--- config.mk ---
export PLATFORM = ihp-sg13g2
export DESIGN_NAME = dff_delay_line
export DESIGN_NICKNAME = d
export VERILOG_FILES = /design/src/rtl/dff_delay_pkg.sv /design/src/rtl/dff_stage.sv /design/src/rtl/dff_delay_line.sv
export SDC_FILE = /design/constraint.sdc
export NUM_CORES = 1
export LEC_CHECK = 0
export BUFFER_PORTS_ARGS = -buffer_cell sg13g2_buf_2
export CAP_MARGIN = 20
export CORE_ASPECT_RATIO = 1.25
export CORE_UTILIZATION = 58
export DETAILED_ROUTE_END_ITERATION = 12
export PLACE_DENSITY = 0.95
export SYNTH_ARGS = -nofsm -noshare
export SYNTH_HDL_FRONTEND = slang
export SYNTH_SLANG_ARGS = --single-unit
--- constraint.sdc ---
create_clock -name clk -period 1.8 [get_ports clk]
set_input_delay 0.18 -clock clk [delete_from_list [all_inputs] [get_ports clk]]
set_output_delay 0.18 -clock clk [all_outputs]
set_load 0.01 [all_outputs]
--- src/rtl/dff_delay_pkg.sv ---
// Shared constants, width helper and stage record for the dff_delay_line block.
package dff_delay_pkg;

  localparam int DEFAULT_WIDTH = 8;
  localparam int DEFAULT_DEPTH = 4;

  // Select and count widths never collapse to zero bits, even for DEPTH=1.
  function automatic int clog2_min1(input int n);
    return (n <= 2) ? 1 : $clog2(n);
  endfunction

  // One pipeline stage as seen from outside: valid flag plus data word.
  typedef struct packed {
    logic                     valid;
    logic [DEFAULT_WIDTH-1:0] data;
  } stage_t;

endpackage

--- src/rtl/dff_stage.sv ---
// One stage of the delay line: WIDTH-bit data register plus valid bit.
// rst (synchronous, highest priority) and flush load RESET_VAL / invalid;
// en captures the upstream stage; otherwise the stage holds.
module dff_stage #(
  parameter int               WIDTH     = 8,
  parameter logic [WIDTH-1:0] RESET_VAL = '0
) (
  input  logic             clk,
  input  logic             rst,
  input  logic             flush,
  input  logic             en,
  input  logic [WIDTH-1:0] d_data,
  input  logic             d_valid,
  output logic [WIDTH-1:0] q_data,
  output logic             q_valid
);

  logic [WIDTH-1:0] data_d, data_q;
  logic             valid_d, valid_q;

  // Next-state: flush beats en, en beats hold.
  always_comb begin
    // NOTE: hold values are assigned first so every path drives both signals and no latch is inferred.
    data_d  = data_q;
    valid_d = valid_q;
    if (flush) begin
      data_d  = RESET_VAL;
      valid_d = 1'b0;
    end else if (en) begin
      data_d  = d_data;
      valid_d = d_valid;
    end
  end

  // State register with synchronous reset.
  always_ff @(posedge clk) begin
    // NOTE: non-blocking assignments let every stage sample its neighbour's pre-edge value.
    if (rst) begin
      data_q  <= RESET_VAL;
      valid_q <= 1'b0;
    end else begin
      data_q  <= data_d;
      valid_q <= valid_d;
    end
  end

  assign q_data  = data_q;
  assign q_valid = valid_q;

endmodule

--- src/rtl/dff_delay_line.sv ---
// DEPTH-stage, WIDTH-bit registered delay line with clock-enable stall,
// per-stage valid, synchronous flush, tap output and occupancy count.
// Optional edge detector between stage 0 and stage 1 is built only when the
// macro DFF_DELAY_EDGE_EN is defined; otherwise rise/fall are tied to 0.
module dff_delay_line
  import dff_delay_pkg::*;
#(
  parameter int               WIDTH     = DEFAULT_WIDTH,
  parameter int               DEPTH     = DEFAULT_DEPTH,
  parameter logic [WIDTH-1:0] RESET_VAL = '0
) (
  input  logic                            clk,
  input  logic                            rst,
  input  logic                            en,
  input  logic                            flush,
  input  logic [WIDTH-1:0]                din,
  input  logic                            din_valid,
  input  logic [clog2_min1(DEPTH)-1:0]    tap_sel,
  output logic [WIDTH-1:0]                dout,
  output logic                            dout_valid,
  output logic [WIDTH-1:0]                tap_out,
  output logic                            tap_valid,
  output logic [clog2_min1(DEPTH+1)-1:0]  occupancy,
  output logic [WIDTH-1:0]                rise,
  output logic [WIDTH-1:0]                fall
);

  localparam int OCC_W = clog2_min1(DEPTH + 1);

  logic [WIDTH-1:0] stage_data [DEPTH];
  logic [DEPTH-1:0] stage_valid;

  // Stage chain: stage 0 takes din, stage i takes stage i-1.
  for (genvar i = 0; i < DEPTH; i++) begin : g_stage
    logic [WIDTH-1:0] in_data;
    logic             in_valid;

    if (i == 0) begin : g_head
      assign in_data  = din;
      assign in_valid = din_valid;
    end else begin : g_link
      assign in_data  = stage_data[i-1];
      assign in_valid = stage_valid[i-1];
    end

    dff_stage #(
      .WIDTH     (WIDTH),
      .RESET_VAL (RESET_VAL)
    ) u_stage (
      .clk     (clk),
      .rst     (rst),
      .flush   (flush),
      .en      (en),
      .d_data  (in_data),
      .d_valid (in_valid),
      .q_data  (stage_data[i]),
      .q_valid (stage_valid[i])
    );
  end

  assign dout       = stage_data[DEPTH-1];
  assign dout_valid = stage_valid[DEPTH-1];

  // Tap mux: out-of-range selects read as zero, not RESET_VAL.
  always_comb begin
    tap_out   = '0;
    tap_valid = 1'b0;
    for (int i = 0; i < DEPTH; i++) begin
      if (int'(tap_sel) == i) begin
        tap_out   = stage_data[i];
        tap_valid = stage_valid[i];
      end
    end
  end

  logic [OCC_W-1:0] occ_d, occ_q;

  // Occupancy tracks the popcount of valid bits: one in at stage 0, one out at the last stage.
  always_comb begin
    occ_d = occ_q;
    if (flush) begin
      occ_d = '0;
    end else if (en) begin
      occ_d = occ_q + OCC_W'(din_valid) - OCC_W'(stage_valid[DEPTH-1]);
    end
  end

  // Occupancy register, cleared by reset alongside the stages.
  always_ff @(posedge clk) begin
    if (rst) occ_q <= '0;
    else     occ_q <= occ_d;
  end

  assign occupancy = occ_q;

`ifdef DFF_DELAY_EDGE_EN
  // Per-bit edge detect between the two youngest stages, only when both hold valid data.
  if (DEPTH >= 2) begin : g_edge
    logic both_valid;
    assign both_valid = stage_valid[0] & stage_valid[1];
    assign rise = stage_data[0] & ~stage_data[1] & {WIDTH{both_valid}};
    assign fall = ~stage_data[0] & stage_data[1] & {WIDTH{both_valid}};
  end else begin : g_no_edge
    assign rise = '0;
    assign fall = '0;
  end
`else
  assign rise = '0;
  assign fall = '0;
`endif

endmodule
==> run_results.csv, run 1 <==
group,metric,value,unit
detailed_routing,routed-wl-metal4,115,um
floorplanning,die_area,13100,um^2
floorplanning,tap_cells,0,
logic_synthesis,synth_area,3650,um^2
clock_tree,clkTransAtPathRegs,40,ps
timing,fin_crit_sh,63.7,%
final_layout,finish.net_count,310,
pwr,power_frac_seq,71.7,%
worst_setup_path,critPathLaunchType,"input pin",
final_layout,final_common_cell,"nand2_1",
timing,fin_crit,1150,ps
pwr,intPower,0.00141,W
timing,drv_fanout,0,
global_route,grt-ovfl-total,0,
clock_tree,clockBufferDepth,2,
pwr,finalPower,0.00165,W
global_route,grt_pass1_vias,1544,
place,placed_cell_area,4150,um^2
clock_tree,cts_hold_buffers,0,
worst_setup_path,end_kind,"output pin",
detailed_routing,first_pass_iters,4,
detailed_routing,drtIter0Drc,89,
worst_setup_path,worstSetupPathType,"in2out",
place,hpwlAfterDp,4.69,mm
worst_setup_path,arrival,970,ps
pwr,max-vdd-ir-drop,8.82,mV
clock_tree,cts-buffers-inserted,9,
final_layout,final_cells,294,
final_layout,final_cell_mix,"72 x nand2_1, 39 x dfrbpq_1, 39 x tiehi, 37 x a21oi_1, 35 x buf_2",
clock_tree,cts_root_buf,"buf_4",
detailed_routing,via_per_inst,5.02,
detailed_routing,drc_errors,0,
detailed_routing,routed_wl,5.94,mm
timing,setup-tns-final,0,ps
place,globalplace.congestion,0.489,
logic_synthesis,synth_cell_type_count,23,
final_layout,n_antenna_cell,0,
detailed_routing,highest_layer,"Metal4",
flow_run,maxCapViolations,0,
floorplanning,rows,23,
final_layout,fin_area,4290,um^2
clock_tree,clkLatencyLatePin,210,ps
final_layout,syn_to_final_growth,17.7,%
worst_setup_path,crit_fanout,8,
clock_tree,clock-sinks,39,
timing,setup_viol,0,
clock_tree,postCtsSetupBuffers,0,
detailed_routing,vias,1477,
floorplanning,chipHeight,124,um
logic_synthesis,yosys_warnings,1,
global_route,grt_max_degree,9,
pwr,leakagePower,130,nW
floorplanning,start_util,59.4,%
pwr,p_clk_share,22.1,%
place,placedCellCount,284,
timing,max_freq,873,MHz
timing,worst_slew_pin_slew,385,ps
worst_setup_path,critical_path_required,1620,ps
logic_synthesis,avgSynthCellArea,17.5,um^2
detailed_routing,drt-metal2-wl,3.48,mm
logic_synthesis,ys_seq_elements,39,
clock_tree,htreeDepth,3,
worst_hold_path,holdCritPathClass,"in2reg",
logic_synthesis,ys.flop_type,"dfrbpq_1",
clock_tree,ctsResizeCount,0,
place,portBuffers,35,
global_route,track_usage,6.41,%
clock_tree,cts_tree,"done",
detailed_routing,route.metal3.wl,2.34,mm
timing,maxSlewHeadroom,84.7,%
timing,fin_ws,654,ps
place,place_ws,623,ps
final_layout,drive_above_1_share,16.3,%
floorplanning,die_w,106,um
logic_synthesis,netlist_instances,208,
detailed_routing,ant_nets,0,
global_route,grt_pass1_wl,9.37,mm
timing,slew_violations,0,
pwr,power.switching,0.000244,W
pwr,combPwrFrac,6.2,%
run_status,status,"completed",
floorplanning,core_area,6130,um^2
timing,final-hold-violation-count,0,
pwr,powerDensity,385,nW/um^2
timing,fin_skew,2.74,ps
pwr,swShare,14.8,%
logic_synthesis,ys_seq_area_share,52.4,%
floorplanning,io_pins,52,
timing,grt_setup_unrepaired,"false",
detailed_routing,wl_per_cell,20.2,um
global_route,antenna_found_initial,0,
==> sequential cells by signal, summed over array words and instances, names as in the netlist <==
name / cells
g_stage.u_stage.q_data: 32
g_stage.u_stage.q_valid: 4
occupancy: 3
==> power by group through the flow <==
stage | clock [W] | combinational, W | sequential, W
after floorplan | 0 | 0.0000895 | 0.00120
after global placement | 0 | 0.0000978 | 0.00120
after detailed placement | 0 | 0.0000994 | 0.00120
after CTS | 0.000375 | 0.0000997 | 0.00118
after global routing | 0.000405 | 0.000114 | 0.00118
final | 0.000365 | 0.000102 | 0.00119
==> cell type report <==
class	count	area [um^2]
clock buffer	9	131
fill	304	1840
sequential	39	1910
clock inverter	1	5.44
timing repair buffer	54	455
inverter	2	12.7
multi-input combinational	134	1380
tie	55	399
==> metrics by stage <==
step	utilization (%)	hold slack [ps]
after floorplan	-	278
after global placement	67.7	296
after detailed placement	67.7	305
after CTS	69.9	138
after global routing	69.9	141
final	69.9	144
==> worst max-delay path, cell delays in order <==
cell and delay, ps:
buf_2 60, buf_1 310, mux4_1 320, buf_2 90
==> metal layers <==
metal / GRT usage (%) / vias up
Metal5: 0 / -
Metal4: 0 / 0
Metal3: 8.67 / 15
Metal2: 17.9 / 633
Metal1: - / 829
==> synthesized netlist by cell type (2+ instances only) <==
library cell | instances | share of area, %
nor2_1 | 4 | 0.80
dfrbpq_1 | 39 | 52
o21ai_1 | 2 | 0.50
buf_4 | 4 | 1.6
buf_1 | 20 | 4.0
mux2_1 | 2 | 1.0
a21oi_1 | 37 | 9.2
nand2_1 | 72 | 14
buf_2 | 4 | 1.0
buf_8 | 2 | 1.3
nor2b_2 | 2 | 0.70
mux4_1 | 9 | 9.4
==> worst paths after layout <==
kind                            slack [ps]                            to                         start  cells past startpoint
worst max-delay path                   650                    tap_out[2]                    tap_sel[1]                      4
worst min-delay path                   140  g_stage[0].u_stage.q_data[2]                        din[2]                      3
worst max register to register         960                  occupancy[1]    g_stage[3].u_stage.q_valid                      4
worst min register to register         320  g_stage[3].u_stage.q_data[6]  g_stage[2].u_stage.q_data[6]                      2
==> cells by family after synthesis <==
logic type / synth area share, %
other cells: 0.398
buf+inv: 9.45
flops: 52.4
mux: 10.4
compound gates: 10.0
xor+xnor: 0.398
simple gates: 17.0
Note: power is estimated with default switching activity, not from simulation.
==> run 2, diff against run 1 <==
--- a/config.mk
+++ b/config.mk
@@ -5,12 +5,13 @@
 export SDC_FILE = /design/constraint.sdc
 export NUM_CORES = 1
 export LEC_CHECK = 0
+export ABC_AREA = 1
 export BUFFER_PORTS_ARGS = -buffer_cell sg13g2_buf_2
 export CAP_MARGIN = 20
 export CORE_ASPECT_RATIO = 1.25
-export CORE_UTILIZATION = 58
+export CORE_UTILIZATION = 48
 export DETAILED_ROUTE_END_ITERATION = 12
-export PLACE_DENSITY = 0.95
+export PLACE_DENSITY = 0.86
 export SYNTH_ARGS = -nofsm -noshare
 export SYNTH_HDL_FRONTEND = slang
 export SYNTH_SLANG_ARGS = --single-unit
==> constraint.sdc (replaced) <==
create_clock -name clk -period 0.92 [get_ports clk]
set_input_delay 0.092 -clock clk [delete_from_list [all_inputs] [get_ports clk]]
set_output_delay 0.092 -clock clk [all_outputs]
set_load 0.01 [all_outputs]
==> run 2 against run 1 <==
  * Register-to-register slack worse by 900 ps
  * Sequential cell count stayed put
  * Via count increased by 9.1%
  * Sequential share of layout area grew 0.099 points
  * Critical path depth increased by 2
  * Non-clock buffer count rose by 6
  * Combinational power grew to 2.6 times the previous value
  * Clock-buffer cell count did not move
  * Largest power group unchanged
  * Highest routed layer unchanged
==> run_results.csv, run 2 <==
group,metric,value,unit
timing,max_freq,1170,MHz
clock_tree,clkLatencyLatePin,220,ps
final_layout,seq_area,1910,um^2
timing,maxSlewHeadroom,93.5,%
timing,worst_slew_pin_slew,162,ps
pwr,max-vdd-ir-drop,5.10,mV
clock_tree,cts_root_buf,"buf_4",
final_layout,largest_reg_flops,32,
detailed_routing,drc_errors,0,
timing,drv_fanout,0,
clock_tree,cts_tree,"done",
global_route,grt_max_degree,9,
clock_tree,htreeDepth,3,
final_layout,final_cell_mix,"43 x buf_2, 39 x o21ai_1, 39 x tiehi, 38 x a21oi_1, 38 x dfrbpq_1",
clock_tree,ctsResizeCount,0,
detailed_routing,first_pass_iters,4,
final_layout,syn_to_final_growth,21.9,%
worst_setup_path,crit_path_frequent_cell,"nand2_2",
detailed_routing,wl_per_cell,21.0,um
timing,fin_crit,857,ps
place,portBuffers,35,
logic_synthesis,netlist_instances,218,
logic_synthesis,ys.flop_type,"dfrbpq_1",
final_layout,final_core_util,62.3,%
clock_tree,cts_hold_buffers,0,
pwr,powerDensity,792,nW/um^2
floorplanning,die_area,14600,um^2
place,placed_cell_area,4150,um^2
final_layout,multi_input_area,1190,um^2
detailed_routing,drt-metal2-wl,3.73,mm
logic_synthesis,synth_area,3520,um^2
floorplanning,rows,24,
worst_hold_path,holdCritPathClass,"in2reg",
timing,grt_setup_unrepaired,"false",
clock_tree,postCtsSetupBuffers,0,
worst_setup_path,critPathTopFamily,"simple AND/OR/NAND/NOR gates",
floorplanning,tap_cells,0,
run_status,status,"completed",
worst_setup_path,worstSetupPathType,"reg2reg",
floorplanning,core_area,6880,um^2
clock_tree,clkTransAtPathRegs,40,ps
worst_setup_path,cp_cell_sequence,"xnor2_1, nor2_2, nand2_2, nand3_1, nand2_2, a21oi_2",
logic_synthesis,yosys_warnings,1,
logic_synthesis,synth_cell_type_count,21,
timing,fin_crit_sh,93.1,%
global_route,antenna_found_initial,0,
detailed_routing,routed_wl,6.56,mm
worst_setup_path,critical_path_required,1030,ps
clock_tree,cts-buffers-inserted,9,
detailed_routing,drtIter0Drc,81,
timing,slew_violations,0,
final_layout,fill_cells,379,
final_layout,finish.net_count,328,
global_route,grt_pass1_vias,1622,
detailed_routing,vias,1612,
clock_tree,clock-sinks,39,
timing,final-hold-violation-count,0,
worst_setup_path,critPathMaxStageDelay,240,ps
worst_setup_path,end_kind,"flip-flop",
logic_synthesis,avgSynthCellArea,16.1,um^2
final_layout,final_common_cell,"buf_2",
floorplanning,io_pins,52,
timing,setup-tns-final,0,ps
flow_run,maxCapViolations,0,
worst_setup_path,arrival,970,ps
logic_synthesis,ys_top_cells_by_area,"dfrbpq_1 54%, o21ai_1 10%, a21oi_1 9.8%",
global_route,grt-ovfl-total,0,
final_layout,drive_above_1_share,21.2,%
global_route,track_usage,6.33,%
pwr,leakagePower,179,nW
worst_setup_path,critPathLaunchType,"flip-flop",
final_layout,fin_area,4290,um^2
global_route,grt_pass1_wl,9.99,mm
place,globalplace.congestion,0.497,
floorplanning,start_util,51.1,%
place,place_ws,48.1,ps
logic_synthesis,ys_seq_area_share,54.3,%
detailed_routing,via_per_inst,5.17,
detailed_routing,routed-wl-metal4,85,um
worst_setup_path,crit_slowest_cell,"dfrbpq_1",
pwr,finalPower,0.00339,W
logic_synthesis,yosys.area.top_type_share,54.3,%
timing,fin_skew,2.57,ps
place,hpwlAfterDp,5.14,mm
timing,setup_viol,0,
detailed_routing,route.metal3.wl,2.74,mm
clock_tree,clockBufferDepth,2,
timing,fin_ws,63.4,ps
floorplanning,chipHeight,131,um
final_layout,n_antenna_cell,0,
worst_setup_path,crit_fanout,4,
logic_synthesis,synth_largest_area_cell,"dfrbpq_1",
detailed_routing,ant_nets,0,
logic_synthesis,synthTopCellsByCount,"39 x dfrbpq_1, 39 x o21ai_1, 38 x a21oi_1, 22 x inv_1, 20 x buf_1",
worst_setup_path,cp_num_buf_inv,0,
floorplanning,die_w,112,um
logic_synthesis,ys_seq_elements,39,
[run 2: cell types whose count changed in the layout (fill, tap and decap cells not counted), sizes merged, moves of 2 or more]
cell / previous run / this run
nand2: 73 / 16
o21ai: 2 / 39
inv: 3 / 25
a22oi: 1 / 17
mux4: 9 / 0
buf: 63 / 69
xnor2: 0 / 4
a21oi: 37 / 39
mux2: 2 / 0
nand3: 0 / 2
[run 2: per-layer routing]
layer	part of all wire [%]	track usage, %	vias to the layer above
Metal1	-	-	890
Metal2	57	16.9	703
Metal3	42	9.29	19
Metal4	1.3	0	0
Metal5	0	0	-
[run 2: logic make-up after synthesis]
family                    share of synthesized area (%)
AOI/OAI and AO/OA                                  25.5
xor gates and xnor gates                           2.06
buffers and inverters                              11.4
DFF                                                54.3
other                                             0.413
and+or+nand+nor                                    6.24
[run 2: worst min-delay path: stages]
cell	delay [ps]
buf_2	60
o21ai_1	80
a21oi_1	30
[run 2: path summary, 6_finish.rpt]
check	from	endpoint	slack, ps	depth (start not counted)
hold / removal	din[1]	g_stage[0].u_stage.q_data[1]	70	3
setup reg to reg	occupancy[0]	occupancy[2]	60	6
setup / recovery	occupancy[0]	occupancy[2]	60	6
hold reg to reg	g_stage[0].u_stage.q_data[1]	g_stage[0].u_stage.q_data[1]	310	2
[run 2: power breakdown]
part / internal (W) / switching [W] / total (W)
Sequential: 0.00236 / 0.0000287 / 0.00239
Combinational: 0.0000947 / 0.000175 / 0.000270
Clock: 0.000361 / 0.000372 / 0.000734
[run 2: stage by stage]
step | std cells | hold slack [ps]
2_1_floorplan | 271 | 229
3_3_place_gp | 302 | 292
3_5_place_dp | 302 | 297
4_1_cts | 312 | 58.1
5_1_grt | 312 | 51.9
6_report | 312 | 65.1
[run 2: layout make-up]
type,count,share of cell area (%)
repair buffers,60,12.0
tie cells,55,9.31
inverters,24,3.13
multi-input cells,124,27.8
clock buffers,9,3.05
clock inverters,1,0.127
flip-flops and latches,39,44.6
==> run 3, diff against run 2 <==
--- a/config.mk
+++ b/config.mk
@@ -8,10 +8,12 @@
 export ABC_AREA = 1
 export BUFFER_PORTS_ARGS = -buffer_cell sg13g2_buf_2
 export CAP_MARGIN = 20
+export CELL_PAD_IN_SITES_DETAIL_PLACEMENT = 1
+export CELL_PAD_IN_SITES_GLOBAL_PLACEMENT = 1
 export CORE_ASPECT_RATIO = 1.25
-export CORE_UTILIZATION = 48
+export CORE_UTILIZATION = 38
 export DETAILED_ROUTE_END_ITERATION = 12
-export PLACE_DENSITY = 0.86
+export PLACE_DENSITY = 0.87
 export SYNTH_ARGS = -nofsm -noshare
 export SYNTH_HDL_FRONTEND = slang
 export SYNTH_SLANG_ARGS = --single-unit
==> run 3 against run 2 <==
  * Final area up 0.38%
  * Maximum frequency up 3.0%
  * Sequential cell count unchanged
  * Combinational power up 3%
  * Register-to-register slack gained 20 ps
  * Power is 0.47% higher
  * Sequential power about the same
  * Via count is 1.3% higher
  * Critical path type is now reg2out
  * Critical endpoint is now tap_valid
  * Largest power group unchanged
==> run_results.csv, run 3 (synthesized netlist as in run 2, its figures left out) <==
group,metric,value,unit
run_status,status,"completed",
pwr,powerDensity,793,nW/um^2
pwr,leakagePower,279,nW
timing,max_freq,1200,MHz
detailed_routing,vias,1633,
worst_setup_path,arrival,740,ps
clock_tree,ctsResizeCount,0,
detailed_routing,routed_wl,7.13,mm
timing,setup_viol,0,
worst_setup_path,critPathLaunchType,"flip-flop",
global_route,busiest_layer,"Metal2",
global_route,antenna_found_initial,0,
timing,drv_fanout,0,
timing,fin_crit_sh,90.4,%
detailed_routing,ant_nets,0,
clock_tree,cts-buffers-inserted,9,
floorplanning,start_util,38.9,%
final_layout,largest_reg_flops,32,
global_route,grtUsagemetal2,15.9,%
global_route,use_metal3,8.64,%
timing,grt_setup_unrepaired,"false",
global_route,grt_pass1_vias,1727,
detailed_routing,drtIter0Drc,96,
clock_tree,htreeDepth,3,
timing,final-hold-violation-count,0,
floorplanning,io_pins,52,
place,placed_cell_area,4160,um^2
timing,slew_violations,0,
worst_setup_path,crit_fanout,5,
clock_tree,cts_root_buf,"buf_4",
floorplanning,core_area,9040,um^2
clock_tree,clkTransAtPathRegs,40,ps
detailed_routing,first_pass_iters,4,
clock_tree,clkLatencyLatePin,230,ps
clock_tree,clockBufferDepth,2,
final_layout,fill_cells,664,
detailed_routing,wl_per_cell,22.9,um
worst_setup_path,end_kind,"output pin",
detailed_routing,drt-metal2-wl,4.03,mm
global_route,use_metal4,0.384,%
floorplanning,chipHeight,143,um
flow_run,maxCapViolations,0,
final_layout,syn_to_final_growth,22.3,%
global_route,grt-ovfl-total,0,
final_layout,final_core_util,47.6,%
timing,worst_slew_pin_slew,184,ps
clock_tree,cts_tree,"done",
floorplanning,tap_cells,0,
place,portBuffers,35,
timing,maxSlewHeadroom,92.7,%
detailed_routing,routed-wl-metal4,240,um
timing,fin_crit,832,ps
detailed_routing,drc_errors,0,
place,hpwlAfterDp,5.53,mm
timing,fin_skew,5.50,ps
global_route,grt_pass1_wl,11.3,mm
detailed_routing,via_per_inst,5.25,
final_layout,final_cell_mix,"39 x o21ai_1, 39 x dfrbpq_1, 39 x tiehi, 39 x buf_2, 38 x a21oi_1",
worst_setup_path,worstSetupPathType,"reg2out",
final_layout,drive_above_1_share,20.3,%
final_layout,fin_area,4300,um^2
clock_tree,clock-sinks,39,
timing,setup-tns-final,0,ps
global_route,track_usage,6.02,%
global_route,grt_max_degree,9,
worst_setup_path,critical_path_required,830,ps
floorplanning,rows,28,
floorplanning,die_area,17300,um^2
floorplanning,die_w,121,um
worst_hold_path,holdCritPathClass,"in2reg",
final_layout,n_antenna_cell,0,
final_layout,finish.net_count,327,
detailed_routing,route.metal3.wl,2.86,mm
place,globalplace.congestion,0.471,
pwr,max-vdd-ir-drop,6.07,mV
run 3: final timing paths:
path / slack [ps] / end / cells after the start / from
max reg2reg: 90 / occupancy[2] / 6 / g_stage[3].u_stage.q_valid
min reg2reg: 310 / g_stage[2].u_stage.q_data[3] / 2 / g_stage[2].u_stage.q_data[3]
max: 90 / tap_valid / 3 / g_stage[3].u_stage.q_valid
min: 70 / g_stage[0].u_stage.q_data[2] / 3 / din[2]
run 3: metrics by stage:
stage	hold slack, ps	std cells	total power [W]	setup WS (ps)
5_1_grt	56.3	311	0.00355	19.3
2_1_floorplan	229	271	0.00260	130
3_3_place_gp	297	300	0.00268	107
3_5_place_dp	300	300	0.00269	88.1
4_1_cts	55.8	310	0.00343	65.8
6_report	68.7	311	0.00341	88.3
run 3: timing repair:
item | in CTS | in global routing
hold buffers | 0 | 0
setup buffers | 0 | 1
hold endpoints to repair | 0 | 0
endpoints found under the setup margin | 0 | 1
run 3: final cells by class:
type                    count  area [um^2]  share of cell area [%]
multi-input cells         124         1190                    27.7
repair buffers             59          532                    12.4
inverters                  24          134                    3.12
clock inverters             1         5.44                   0.127
tie cells                  55          399                    9.28
flip-flops and latches     39         1910                    44.4
clock buffers               9          131                    3.04
run 3: power by group:
part | switching [W] | total, W | internal (W)
Clock | 0.000380 | 0.000742 | 0.000362
Sequential | 0.0000281 | 0.00239 | 0.00236
Combinational | 0.000180 | 0.000279 | 0.0000993
Total | 0.000588 | 0.00341 | 0.00282
run 3: critical path, stage by stage, from the launching register on:
cell      delay (ps)
dfrbpq_1         230
a22oi_1          110
nand2_1           80
buf_2            100
run 3: per-layer routing:
metal / share of wire (%) / vias up
Metal1: - / 886
Metal2: 57 / 715
Metal3: 40 / 32
Metal4: 3.4 / 0
Metal5: 0 / -
